File: src/rtl/reduce_accum.sv
// Pipelined adder-tree reduction of NUM_IN masked, sign-extended products,
// followed by a temporal accumulator that emits one sum per acc_len tree results.
module reduce_accum #(
    parameter int NUM_IN        = 8,
    parameter int IN_DATA_TYPE  = 32,
    parameter int OUT_DATA_TYPE = 40,
    parameter int LEN_W         = 16
) (
    input  logic                             clk,
    input  logic                             rst,
    input  logic [NUM_IN-1:0]                i_valid,
    input  logic [NUM_IN*IN_DATA_TYPE-1:0]   i_data,
    input  logic                             i_cfg_valid,
    input  logic [LEN_W-1:0]                 i_acc_len,
    output logic                             o_valid,
    output logic [OUT_DATA_TYPE-1:0]         o_data,
    output logic                             o_busy
);

    localparam int LEVELS = $clog2(NUM_IN);
    localparam int EXT_W  = OUT_DATA_TYPE - IN_DATA_TYPE;

    typedef enum logic {
        IDLE  = 1'b0,
        ACCUM = 1'b1
    } state_t;

    // Masked, sign-extended leaves of the tree.
    logic [OUT_DATA_TYPE-1:0] lane [NUM_IN];

    genvar k;
    generate
        for (k = 0; k < NUM_IN; k++) begin : g_lane
            assign lane[k] = i_valid[k]
                ? {{EXT_W{i_data[k*IN_DATA_TYPE+IN_DATA_TYPE-1]}}, i_data[k*IN_DATA_TYPE +: IN_DATA_TYPE]}
                : '0;
        end
    endgenerate

    // Heap-ordered tree nodes: node 1 is the root, children of n are 2n and 2n+1.
    // Nodes at the same depth share one pipeline stage.
    logic [OUT_DATA_TYPE-1:0] node [1:NUM_IN-1];

    genvar n;
    generate
        for (n = 1; n < NUM_IN; n++) begin : g_node
            if (2 * n >= NUM_IN) begin : g_first
                always_ff @(posedge clk) begin
                    if (rst) node[n] <= '0;
                    else     node[n] <= lane[2*n-NUM_IN] + lane[2*n+1-NUM_IN];
                end
            end else begin : g_inner
                always_ff @(posedge clk) begin
                    if (rst) node[n] <= '0;
                    else     node[n] <= node[2*n] + node[2*n+1];
                end
            end
        end
    endgenerate

    logic [LEVELS-1:0] vld_q;

    always_ff @(posedge clk) begin
        if (rst) begin
            vld_q <= '0;
        end else begin
            vld_q[0] <= |i_valid;
            for (int s = 1; s < LEVELS; s++) begin
                vld_q[s] <= vld_q[s-1];
            end
        end
    end

    logic                     tree_valid;
    logic [OUT_DATA_TYPE-1:0] tree_sum;

    assign tree_valid = vld_q[LEVELS-1];
    assign tree_sum   = node[1];

    state_t                   state_q, state_d;
    logic [OUT_DATA_TYPE-1:0] acc_q, acc_d;
    logic [LEN_W-1:0]         cnt_q, cnt_d;
    logic [LEN_W-1:0]         len_q, len_d;
    logic                     out_valid_d;
    logic [OUT_DATA_TYPE-1:0] out_data_d;

    assign o_busy = (|vld_q) || (state_q == ACCUM);

    always_comb begin
        state_d     = state_q;
        acc_d       = acc_q;
        cnt_d       = cnt_q;
        len_d       = len_q;
        out_valid_d = 1'b0;
        out_data_d  = o_data;

        // Length changes only land between groups, never under a group in flight.
        if (i_cfg_valid && !o_busy && !(|i_valid)) begin
            len_d = (i_acc_len == '0) ? LEN_W'(1) : i_acc_len;
        end

        case (state_q)
            IDLE: begin
                if (tree_valid) begin
                    if (len_q == LEN_W'(1)) begin
                        out_data_d  = tree_sum;
                        out_valid_d = 1'b1;
                    end else begin
                        acc_d   = tree_sum;
                        cnt_d   = LEN_W'(1);
                        state_d = ACCUM;
                    end
                end
            end
            ACCUM: begin
                if (tree_valid) begin
                    if ((cnt_q + LEN_W'(1)) < len_q) begin
                        acc_d = acc_q + tree_sum;
                        cnt_d = cnt_q + LEN_W'(1);
                    end else begin
                        out_data_d  = acc_q + tree_sum;
                        out_valid_d = 1'b1;
                        acc_d       = '0;
                        cnt_d       = '0;
                        state_d     = IDLE;
                    end
                end
            end
            default: state_d = IDLE;
        endcase
    end

    always_ff @(posedge clk) begin
        if (rst) begin
            state_q <= IDLE;
            acc_q   <= '0;
            cnt_q   <= '0;
            len_q   <= LEN_W'(1);
            o_valid <= 1'b0;
            o_data  <= '0;
        end else begin
            state_q <= state_d;
            acc_q   <= acc_d;
            cnt_q   <= cnt_d;
            len_q   <= len_d;
            o_valid <= out_valid_d;
            o_data  <= out_data_d;
        end
    end

endmodule

File: config.mk
export PLATFORM = asap7
export DESIGN_NAME = reduce_accum
export DESIGN_NICKNAME = d
export VERILOG_FILES = /design/src/rtl/reduce_accum.sv
export SDC_FILE = /design/constraint.sdc
export NUM_CORES = 1
export LEC_CHECK = 0
export BUFFER_PORTS_ARGS = -buffer_cell BUFx2_ASAP7_75t_R
export CAP_MARGIN = 20
export CORE_UTILIZATION = 62
export CORNER = BC
export CTS_CLUSTER_DIAMETER = 8
export DETAILED_ROUTE_END_ITERATION = 10
export GPL_TIMING_DRIVEN = 0
export PLACE_DENSITY = 0.87
export SETUP_SLACK_MARGIN = 40.0
export SLEW_MARGIN = 20
export SYNTH_ARGS = -nofsm -noshare
export SYNTH_HDL_FRONTEND = slang
export SYNTH_SLANG_ARGS = --single-unit
File: constraint.sdc
# times in ps, capacitances in fF
create_clock -name clk -period 460 [get_ports clk]
set_clock_uncertainty 5 [all_clocks]
set_input_delay 23 -clock clk [delete_from_list [all_inputs] [get_ports clk]]
set_output_delay 23 -clock clk [all_outputs]
set_load 0.5 [all_outputs]
Word level (Yosys, flattened, before mapping)

Memory sizes are Yosys's and may differ from the RTL's.
Index checks and enable logic that the tools add are counted.

Add/subtract/negate cells: 9
Magnitude comparators: 1
Equal/unequal tests: 6
Mux-type cells: 44
Bitwise gates (word level): 8
Reductions and logical operators: 10

Operators by type and width:

| operator                                             | number |
|---|---|
| 2-to-1 mux 40 bit                                    | 23 |
| adder 40 bit                                         | 8 |
| case mux 40 bit (2 select lines)                     | 2 |
| 2-to-1 mux 16 bit                                    | 5 |
| case mux 16 bit (2 select lines)                     | 1 |
| adder 16 x 1 -> 16 bit, second input constant        | 1 |
| equality test 16 x 1 -> 1 bit, second input constant | 1 |
| logical NOT 16 bit                                   | 1 |
| less-than comparator 16 bit                          | 1 |
| 2-to-1 mux 1 bit                                     | 11 |
| != test 2 bit, second input constant                 | 5 |
| OR reduction 8 bit                                   | 1 |
| OR 1 bit                                             | 7 |
| case mux 1 bit (2 select lines)                      | 2 |
| AND reduction 4 bit                                  | 1 |
| AND reduction 3 bit                                  | 1 |
| OR reduction 3 bit                                   | 1 |
| logical AND 1 bit                                    | 2 |
| logical NOT 1 bit                                    | 2 |
| logical OR 1 bit                                     | 1 |
| NOT 1 bit                                            | 1 |

Bits in registers: 117
Memory bits (writable): 280
Input port bits: 283
Word-level logic and storage cells: 86
Memories: 1

Memory list:

| name | depth | width | read ports | clocked after memory_dff | wr ports | RTL line | source |
|---|---|---|---|---|---|---|---|
| node | 7     | 40    | 7          | 0                        | 7        | 42       | `logic [OUT_DATA_TYPE-1:0] node [1:NUM_IN-1];` |

Logic depth before layout (Yosys ltp)

Gate-level depths: netlist of run 1.

Depth after elaboration: 5
Mapped depth: 15
Depth with buffers taken out: 12

Worst setup path before layout of run 1

OpenSTA, ideal clock, no wires.

Path type: input port to flip-flop
Start: in i_valid[0]
End: reg node[0][184] (netlist name)
Setup time: 15.0 ps
Arrival: 379.3 ps
Required time: 440.0 ps
Slack: 60.7 ps
Stages: 15
Cells stage by stage: BUFx2 BUFx2 BUFx2 BUFx2 BUFx2 AND2x2 FAx1 NOR2x1 AO32x1 AO221x1 AO21x1 AO21x1 AO221x1 XOR2x2 AND2x2

RTL lines:

| item        | RTL line | source |
|---|---|---|
| from (decl) | 11       | `input logic [NUM_IN-1:0] i_valid,` |

Worst setup path after layout of run 1

Start: reg cnt_q[0]
End: reg o_data[21]

Longest elaborated chain between the ends: 4

RTL lines:

| item                          | RTL line | source |
|---|---|---|
| from (decl)                   | 82       | `logic [LEN_W-1:0] cnt_q, cnt_d;` |
| from (signal assigned)        | 144      | `cnt_q <= cnt_d;` |
| adder 16 x 1 -> 16 bit        | 117      | `if ((cnt_q + LEN_W'(1)) < len_q) begin` |
| less-than comparator 16 bit   | 117      |  |
| != test 2 bit (no line)       | n/a      |  |
| AND reduction 4 bit (no line) | n/a      |  |
| to (signal assigned)          | 147      | `o_data <= out_data_d;` |
| to (decl)                     | 16       | `output logic [OUT_DATA_TYPE-1:0] o_data,` |

No other way between the ends.
A chain may end at the register's enable or synchronous reset.

==> results.sh, run 1 <==
export IMPL_die_area_sq_um=905.0
export IMPL_synth_top_area_cell="DFFHQNx1"
export IMPL_ctsResizeCount=0
export IMPL_fmax_mhz=2472
export IMPL_multiInputGateArea_sq_um=358.7
export IMPL_async_reset_ff_share_pct=0
export IMPL_max_stage_delay_ps=53
export IMPL_final_common_cell="BUFx2"
export IMPL_hold_viol_final=0
export IMPL_status="completed"
export IMPL_tightest_slew_ps=91.06
export IMPL_grt_use_total_pct=14.43
export IMPL_design_area_sq_um=553.6
export IMPL_firstDrtPassIters=4
export IMPL_cpMaxStageDelayCell="DFFHQNx1"
export IMPL_p_sw_uw=1420
export IMPL_grt_max_degree=28
export IMPL_end_kind="flop"
export IMPL_seq_area_sq_um=107.6
export IMPL_comb_power_share_pct=35.7
export IMPL_hold_class="input pin to flop"
export IMPL_totalWireLength_microns=11150
export IMPL_crit_top_cell="OR4x1"
export IMPL_finalCriticalPeriod_ps=404.5
export IMPL_ys_types=46
export IMPL_path_class="flop to flop"
export IMPL_postSynthCellCount=3992
export IMPL_overflow=0
export IMPL_grt_pass1_vias=35220
export IMPL_utilization_pct=71.03
export IMPL_clk_latency_ps=81
export IMPL_synthesis_area_sq_um=489.0
export IMPL_p_int_uw=2882
export IMPL_synthFlopType="DFFHQNx1"
export IMPL_drc_errors=0
export IMPL_grt_first_pass_wirelength_microns=17270
export IMPL_clk_path_buf_depth=3
export IMPL_fill_cells=3754
export IMPL_cts_made_buffers=27
export IMPL_drtIter0Drc=899
export IMPL_place_area_sq_um=518.9
export IMPL_most_common_layout_cells="BUFx2, AND2x2, DFFHQNx1"
export IMPL_wl_per_cell_microns=2.285
export IMPL_whs_ps=1.817
export IMPL_clkTransAtPathRegs_ps=15
export IMPL_crit_reg2reg_launch="cnt_q[0]$_SDFFE_PP0P_"
export IMPL_drv_slew=0
export IMPL_worstPathRequired_ps=514
export IMPL_route_layer_m2_wl_microns=3953
export IMPL_place_congestion=0.6339
export IMPL_io_buffers=307
export IMPL_synthesis_nets=4287
export IMPL_setup_viol=0
export IMPL_core_area_sq_um=779.4
export IMPL_clock_sinks=369
export IMPL_ys_warn_count=2
export IMPL_min_delay_start="i_data[152]"
export IMPL_post_dp_hpwl_microns=8744
export IMPL_fp_dieH_microns=30.08
export IMPL_p_per_area_mw_per_mm2=7771
export IMPL_fin_crit_sh_pct=87.94
export IMPL_pin_count=325
export IMPL_ys_ff_latch=369
export IMPL_synthTopCellsByArea="DFFHQNx1, AND2x2, XNOR2x2"
export IMPL_rows=103
export IMPL_crit_fanout=10
export IMPL_p_sw_share_pct=33.00
export IMPL_critPathLaunchType="flop"
export IMPL_dr_wl_m3_microns=5601
export IMPL_ys_seq_area_share_pct=22.00
export IMPL_cts_tree="built"
export IMPL_r2r_end="o_data[21]$_SDFFE_PP0P_"
export IMPL_leakage_uw=0.4157
export IMPL_rsz0062_at_grt="no"
export IMPL_cts_max_level=1
export IMPL_pwr_share_clk_pct=28.9
export IMPL_setup_tns_ps=0
export IMPL_antenna_cells=0
export IMPL_pwr_share_seq_pct=35.4
export IMPL_irDropWorstVdd_mv=4.141
export IMPL_slew_headroom_pct=71.54
export IMPL_hold_depth=5
export IMPL_m4_length_microns=1176
export IMPL_start_util_pct=62.74
export IMPL_fp_dieW_microns=30.08
export IMPL_hold_path_end="node[0][264]$_SDFF_PP0_"
export IMPL_cts_root_buf="BUFx8"
export IMPL_worstRegToRegCells=12
export IMPL_power_uw=4302
export IMPL_drtAntennaViolNets=0
export IMPL_drv_cap=0
export IMPL_dr_total_vias=38170
export IMPL_ff2ff_setup_slack_ps=55
export IMPL_area_delta_synth_final_pct=13.21
export IMPL_synth_avg_cell_area_sq_um=0.1225
export IMPL_arrival_ps=458
export IMPL_vias_per_cell=7.826
export IMPL_path_cells="OR4x1 -> BUFx2 -> OR3x2 -> OR5x1 -> AND4x1 -> AO21x1 -> OR4x1 -> AO31x2 -> AOI21x1 -> NAND2x2 -> BUFx3 -> OAI22x1"
export IMPL_synth_top_cell_area_share_pct=22.00
export IMPL_drive_gt1_share_pct=58.65
export IMPL_nets=4893
-- per-layer routing --
metal | share of wire [%] | global-route usage, %
M4 | 11 | 2.946
M5 | 3.6 | 3.214
M7 | 0.063 | 0.06166
M3 | 50 | 31.06
M6 | 0.054 | 0
M2 | 35 | 32.51
-- critical path: cells and delay by family (launching register included) --
kind	cells	cell delay, ps
buffers and inverters	2	56
AND/OR/NAND/NOR	6	167
AO/OA/AOI/OAI	4	94
flip-flops	1	53
-- synthesized netlist by cell type, types with 149 or more instances --
cell type	n
AND2x2	661
DFFHQNx1	369
NAND2x1	324
XNOR2x2	320
INVx1	242
XOR2x2	211
AO21x1	209
OA21x2	189
OA211x2	173
MAJx2	163
BUFx2	156
OR2x2	149
-- logic make-up (layout without fill, tap and decap cells) --
kind of cell,Yosys count,in the layout,synth area share [%]
xor+xnor,532,532,17.45
compound gates,943,943,22.21
fa+ha+maj,175,175,4.875
flops,369,369,22.00
buf+inv,407,1034,4.645
simple gates,1566,1566,28.81
-- timing repair --
item,4_1_cts,5_1_grt
endpoints found under the setup margin,0,0
endpoints found under the hold margin,131,0
hold buffers,270,0
setup buffers,0,0
-- area by class of cell --
type                    count  area share [%]
plain buffers             164           2.181
clock buffers              31           1.649
clock inverters            19           1.064
inverters                 243           1.923
multi-input cells        3216           64.79
flip-flops and latches    369           19.44
well taps                 258           1.359
repair buffers            577           7.598
-- state kept, by name, indices dropped and copies added (netlist names) --
| signal | count |
|---|---|
| vld_q | 3 |
| state_q | 1 |
| cnt_q | 16 |
| o_data | 40 |
| len_q | 16 |
| o_valid | 1 |
| acc_q | 40 |
| node | 252 |
-- power by group through the flow --
stage,Combinational (uW),Clock [uW],Sequential [uW]
floorplan,1260,0,1540
global placement,1450,0,1560
detailed placement,1470,0,1560
CTS,1530,1240,1520
global route,1590,1280,1530
finish,1540,1240,1520
-- worst max-delay path by stage --
stage,slack [ps],start,end,cells past startpoint
floorplan,61,i_valid[0],node[0][184]$_SDFF_PP0_,15
global placement,18,i_valid[0],node[0][184]$_SDFF_PP0_,15
detailed placement,17,i_valid[0],node[0][184]$_SDFF_PP0_,15
CTS,62,cnt_q[0]$_SDFFE_PP0P_,o_data[21]$_SDFFE_PP0P_,12
global route,51,cnt_q[0]$_SDFFE_PP0P_,o_data[21]$_SDFFE_PP0P_,12
finish,55,cnt_q[0]$_SDFFE_PP0P_,o_data[21]$_SDFFE_PP0P_,12
-- through the flow --
stage,setup slack [ps],cells
2_1_floorplan,60.66,3992
3_3_place_gp,17.50,4557
3_5_place_dp,16.55,4557
4_1_cts,61.63,4877
5_1_grt,50.63,4877
6_report,55.50,4877
(Power assumes the default switching activity.)
==> run 2, diff against run 1 <==
--- a/config.mk
+++ b/config.mk
@@ -13,6 +13,7 @@
 export DETAILED_ROUTE_END_ITERATION = 10
 export GPL_TIMING_DRIVEN = 0
 export PLACE_DENSITY = 0.87
+export REMOVE_ABC_BUFFERS = 1
 export SETUP_SLACK_MARGIN = 40.0
 export SLEW_MARGIN = 20
 export SYNTH_ARGS = -nofsm -noshare
==> constraint.sdc (replaced) <==
# times in ps, capacitances in fF
create_clock -name clk -period 460 [get_ports clk]
set_clock_uncertainty 5 [all_clocks]
set_input_delay 46 -clock clk [delete_from_list [all_inputs] [get_ports clk]]
set_output_delay 46 -clock clk [all_outputs]
set_load 0.5 [all_outputs]
==> run 2 against run 1 <==
  * Critical path depth did not move
  * Non-clock buffer count fell by 368
  * Cell count fell by 7.6%
  * Maximum frequency fell by 2.3%
  * First-iteration DRC count fell by 14%
  * Combinational power fell by 6%
  * Wire length fell by 15%
  * Via count fell by 9.0%
  * Global-route usage fell by 2.2 points
  * Register-to-register slack got worse by 9.6 ps
  * Sequential share of layout area rose by 1.0 points
  * Flip-flop and latch count did not move
==> results.sh, run 2 (same netlist as run 1, synthesis figures left out) <==
export IMPL_status="completed"
export IMPL_crit_fanout=15
export IMPL_setup_tns_ps=0
export IMPL_totalWireLength_microns=9430
export IMPL_fp_dieH_microns=30.08
export IMPL_top_register="node"
export IMPL_path_class="flop to flop"
export IMPL_max_stage_delay_ps=53
export IMPL_end_kind="flop"
export IMPL_arrival_ps=470
export IMPL_dr_total_vias=34750
export IMPL_startpoint="cnt_q[0]$_SDFFE_PP0P_"
export IMPL_crit_top_cell="AO21x1"
export IMPL_clk_latency_ps=75
export IMPL_area_delta_synth_final_pct=7.490
export IMPL_cpMaxStageDelayCell="DFFHQNx1"
export IMPL_setup_ws_ps=45.93
export IMPL_dr_wl_m3_microns=4779
export IMPL_vias_per_cell=7.714
export IMPL_post_place_ws_ps=-12.95
export IMPL_grt_max_degree=69
export IMPL_nets=4524
export IMPL_drive_gt1_share_pct=55.10
export IMPL_drc_errors=0
export IMPL_crit_end="o_data[38]$_SDFFE_PP0P_"
export IMPL_cts_root_buf="BUFx8"
export IMPL_leakage_uw=0.3961
export IMPL_setup_viol=0
export IMPL_start_util_pct=62.74
export IMPL_post_dp_hpwl_microns=7559
export IMPL_critPathLaunchType="flop"
export IMPL_fin_crit_sh_pct=90.02
export IMPL_tightest_slew_ps=212.9
export IMPL_pin_count=325
export IMPL_clkTransAtPathRegs_ps=14
export IMPL_grt_first_pass_wirelength_microns=15080
export IMPL_rsz0062_at_grt="no"
export IMPL_multiInputGateArea_sq_um=358.8
export IMPL_grt_use_total_pct=12.25
export IMPL_die_area_sq_um=905.0
export IMPL_drtAntennaViolNets=0
export IMPL_ff2ff_setup_slack_ps=46
export IMPL_worstPathRequired_ps=516
export IMPL_drtIter0Drc=772
export IMPL_m4_length_microns=751
export IMPL_clock_sinks=369
export IMPL_drv_slew=0
export IMPL_firstDrtPassIters=5
export IMPL_most_common_layout_cells="AND2x2, DFFHQNx1, BUFx2"
export IMPL_irDropWorstVdd_mv=3.684
export IMPL_route_layer_m2_wl_microns=3583
export IMPL_antenna_cells=0
export IMPL_final_common_cell="AND2x2"
export IMPL_fill_cells=3987
export IMPL_slew_headroom_pct=33.47
export IMPL_cts_made_buffers=25
export IMPL_crit_reg2reg_launch="cnt_q[0]$_SDFFE_PP0P_"
export IMPL_fmax_mhz=2415
export IMPL_wl_per_cell_microns=2.093
export IMPL_io_buffers=324
export IMPL_design_area_sq_um=525.6
export IMPL_largest_reg_flops=252
export IMPL_core_area_sq_um=779.4
export IMPL_drv_cap=0
export IMPL_p_per_area_mw_per_mm2=7750
export IMPL_seq_area_sq_um=107.6
export IMPL_grt_pass1_vias=32110
export IMPL_overflow=0
export IMPL_path_cells="OR4x2 -> OR3x2 -> OR5x1 -> AND4x1 -> AO21x1 -> OR4x1 -> AO31x2 -> AOI21x1 -> BUFx12 -> NAND2x2 -> INVx2 -> AO21x1"
export IMPL_worstRegToRegCells=12
export IMPL_hold_class="input pin to flop"
export IMPL_finalCriticalPeriod_ps=414.1
export IMPL_fp_dieW_microns=30.08
export IMPL_cts_max_level=1
export IMPL_rows=103
export IMPL_cts_tree="built"
export IMPL_reg_largest_list="node (252), acc_q (40), o_data (40)"
export IMPL_place_congestion=0.5941
export IMPL_r2r_end="o_data[38]$_SDFFE_PP0P_"
export IMPL_power_uw=4073
export IMPL_hold_viol_final=0
export IMPL_place_area_sq_um=510.6
export IMPL_clk_path_buf_depth=3
[run 2: where the power goes]
group          internal, uW  switching [uW]  total, uW
registers              1380             150       1530
logic                   827             621       1450
clock network           585             510       1100
total                  2790            1280       4070
[run 2: through the flow]
step	hold slack, ps	utilization (%)	std cells
final	5.149	67.44	4505
after global routing	0.3986	67.44	4505
after global placement	31.62	65.19	4410
after CTS	0.3515	67.43	4505
after detailed placement	32.17	65.51	4418
after floorplan	30.26	-	3828
[run 2: worst min-delay path by stage]
stage | to | slack, ps | cells past startpoint | startpoint
3_5_place_dp | vld_q[1]$_SDFF_PP0_ | 32 | 1 | vld_q[0]$_SDFF_PP0_
6_report | node[0][311]$_SDFF_PP0_ | 5 | 4 | i_data[255]
5_1_grt | node[0][311]$_SDFF_PP0_ | 0.4 | 4 | i_data[255]
3_3_place_gp | vld_q[1]$_SDFF_PP0_ | 32 | 1 | vld_q[0]$_SDFF_PP0_
2_1_floorplan | vld_q[1]$_SDFF_PP0_ | 30 | 1 | vld_q[0]$_SDFF_PP0_
4_1_cts | node[0][311]$_SDFF_PP0_ | 0.4 | 4 | i_data[255]
[run 2: critical path: cells and delay by family, from the launching register on]
kind / cells / cell delay (ps)
AO/OA/AOI/OAI: 4 / 90
flip-flops: 1 / 53
buffers and inverters: 2 / 42
AND/OR/NAND/NOR: 6 / 194
[run 2: layer usage]
layer	vias to the layer above	track usage, %	share of wire (%)
M1	14120	-	-
M2	18740	28.21	38
M3	1613	26.23	51
M4	273	2.289	8.0
M5	0	2.443	3.4
M6	0	0	0
M7	-	0	0
[run 2: cell type report]
class | count | area share, %
sequential | 369 | 20.47
tap | 258 | 1.431
clock buffer | 30 | 1.689
multi-input combinational | 3217 | 68.27
inverter | 243 | 2.033
clock inverter | 15 | 0.5631
timing repair buffer | 373 | 5.540
[run 2: what timing repair did]
| item | CTS | global route |
|---|---|---|
| gates resized for setup | 1 | 2 |
| gates cloned | 1 | 0 |
| hold buffers | 40 | 0 |
| setup buffers | 1 | 0 |
| endpoints found under the hold margin | 26 | 0 |
| pin swaps | 2 | 0 |
| setup endpoints to repair | 40 | 25 |
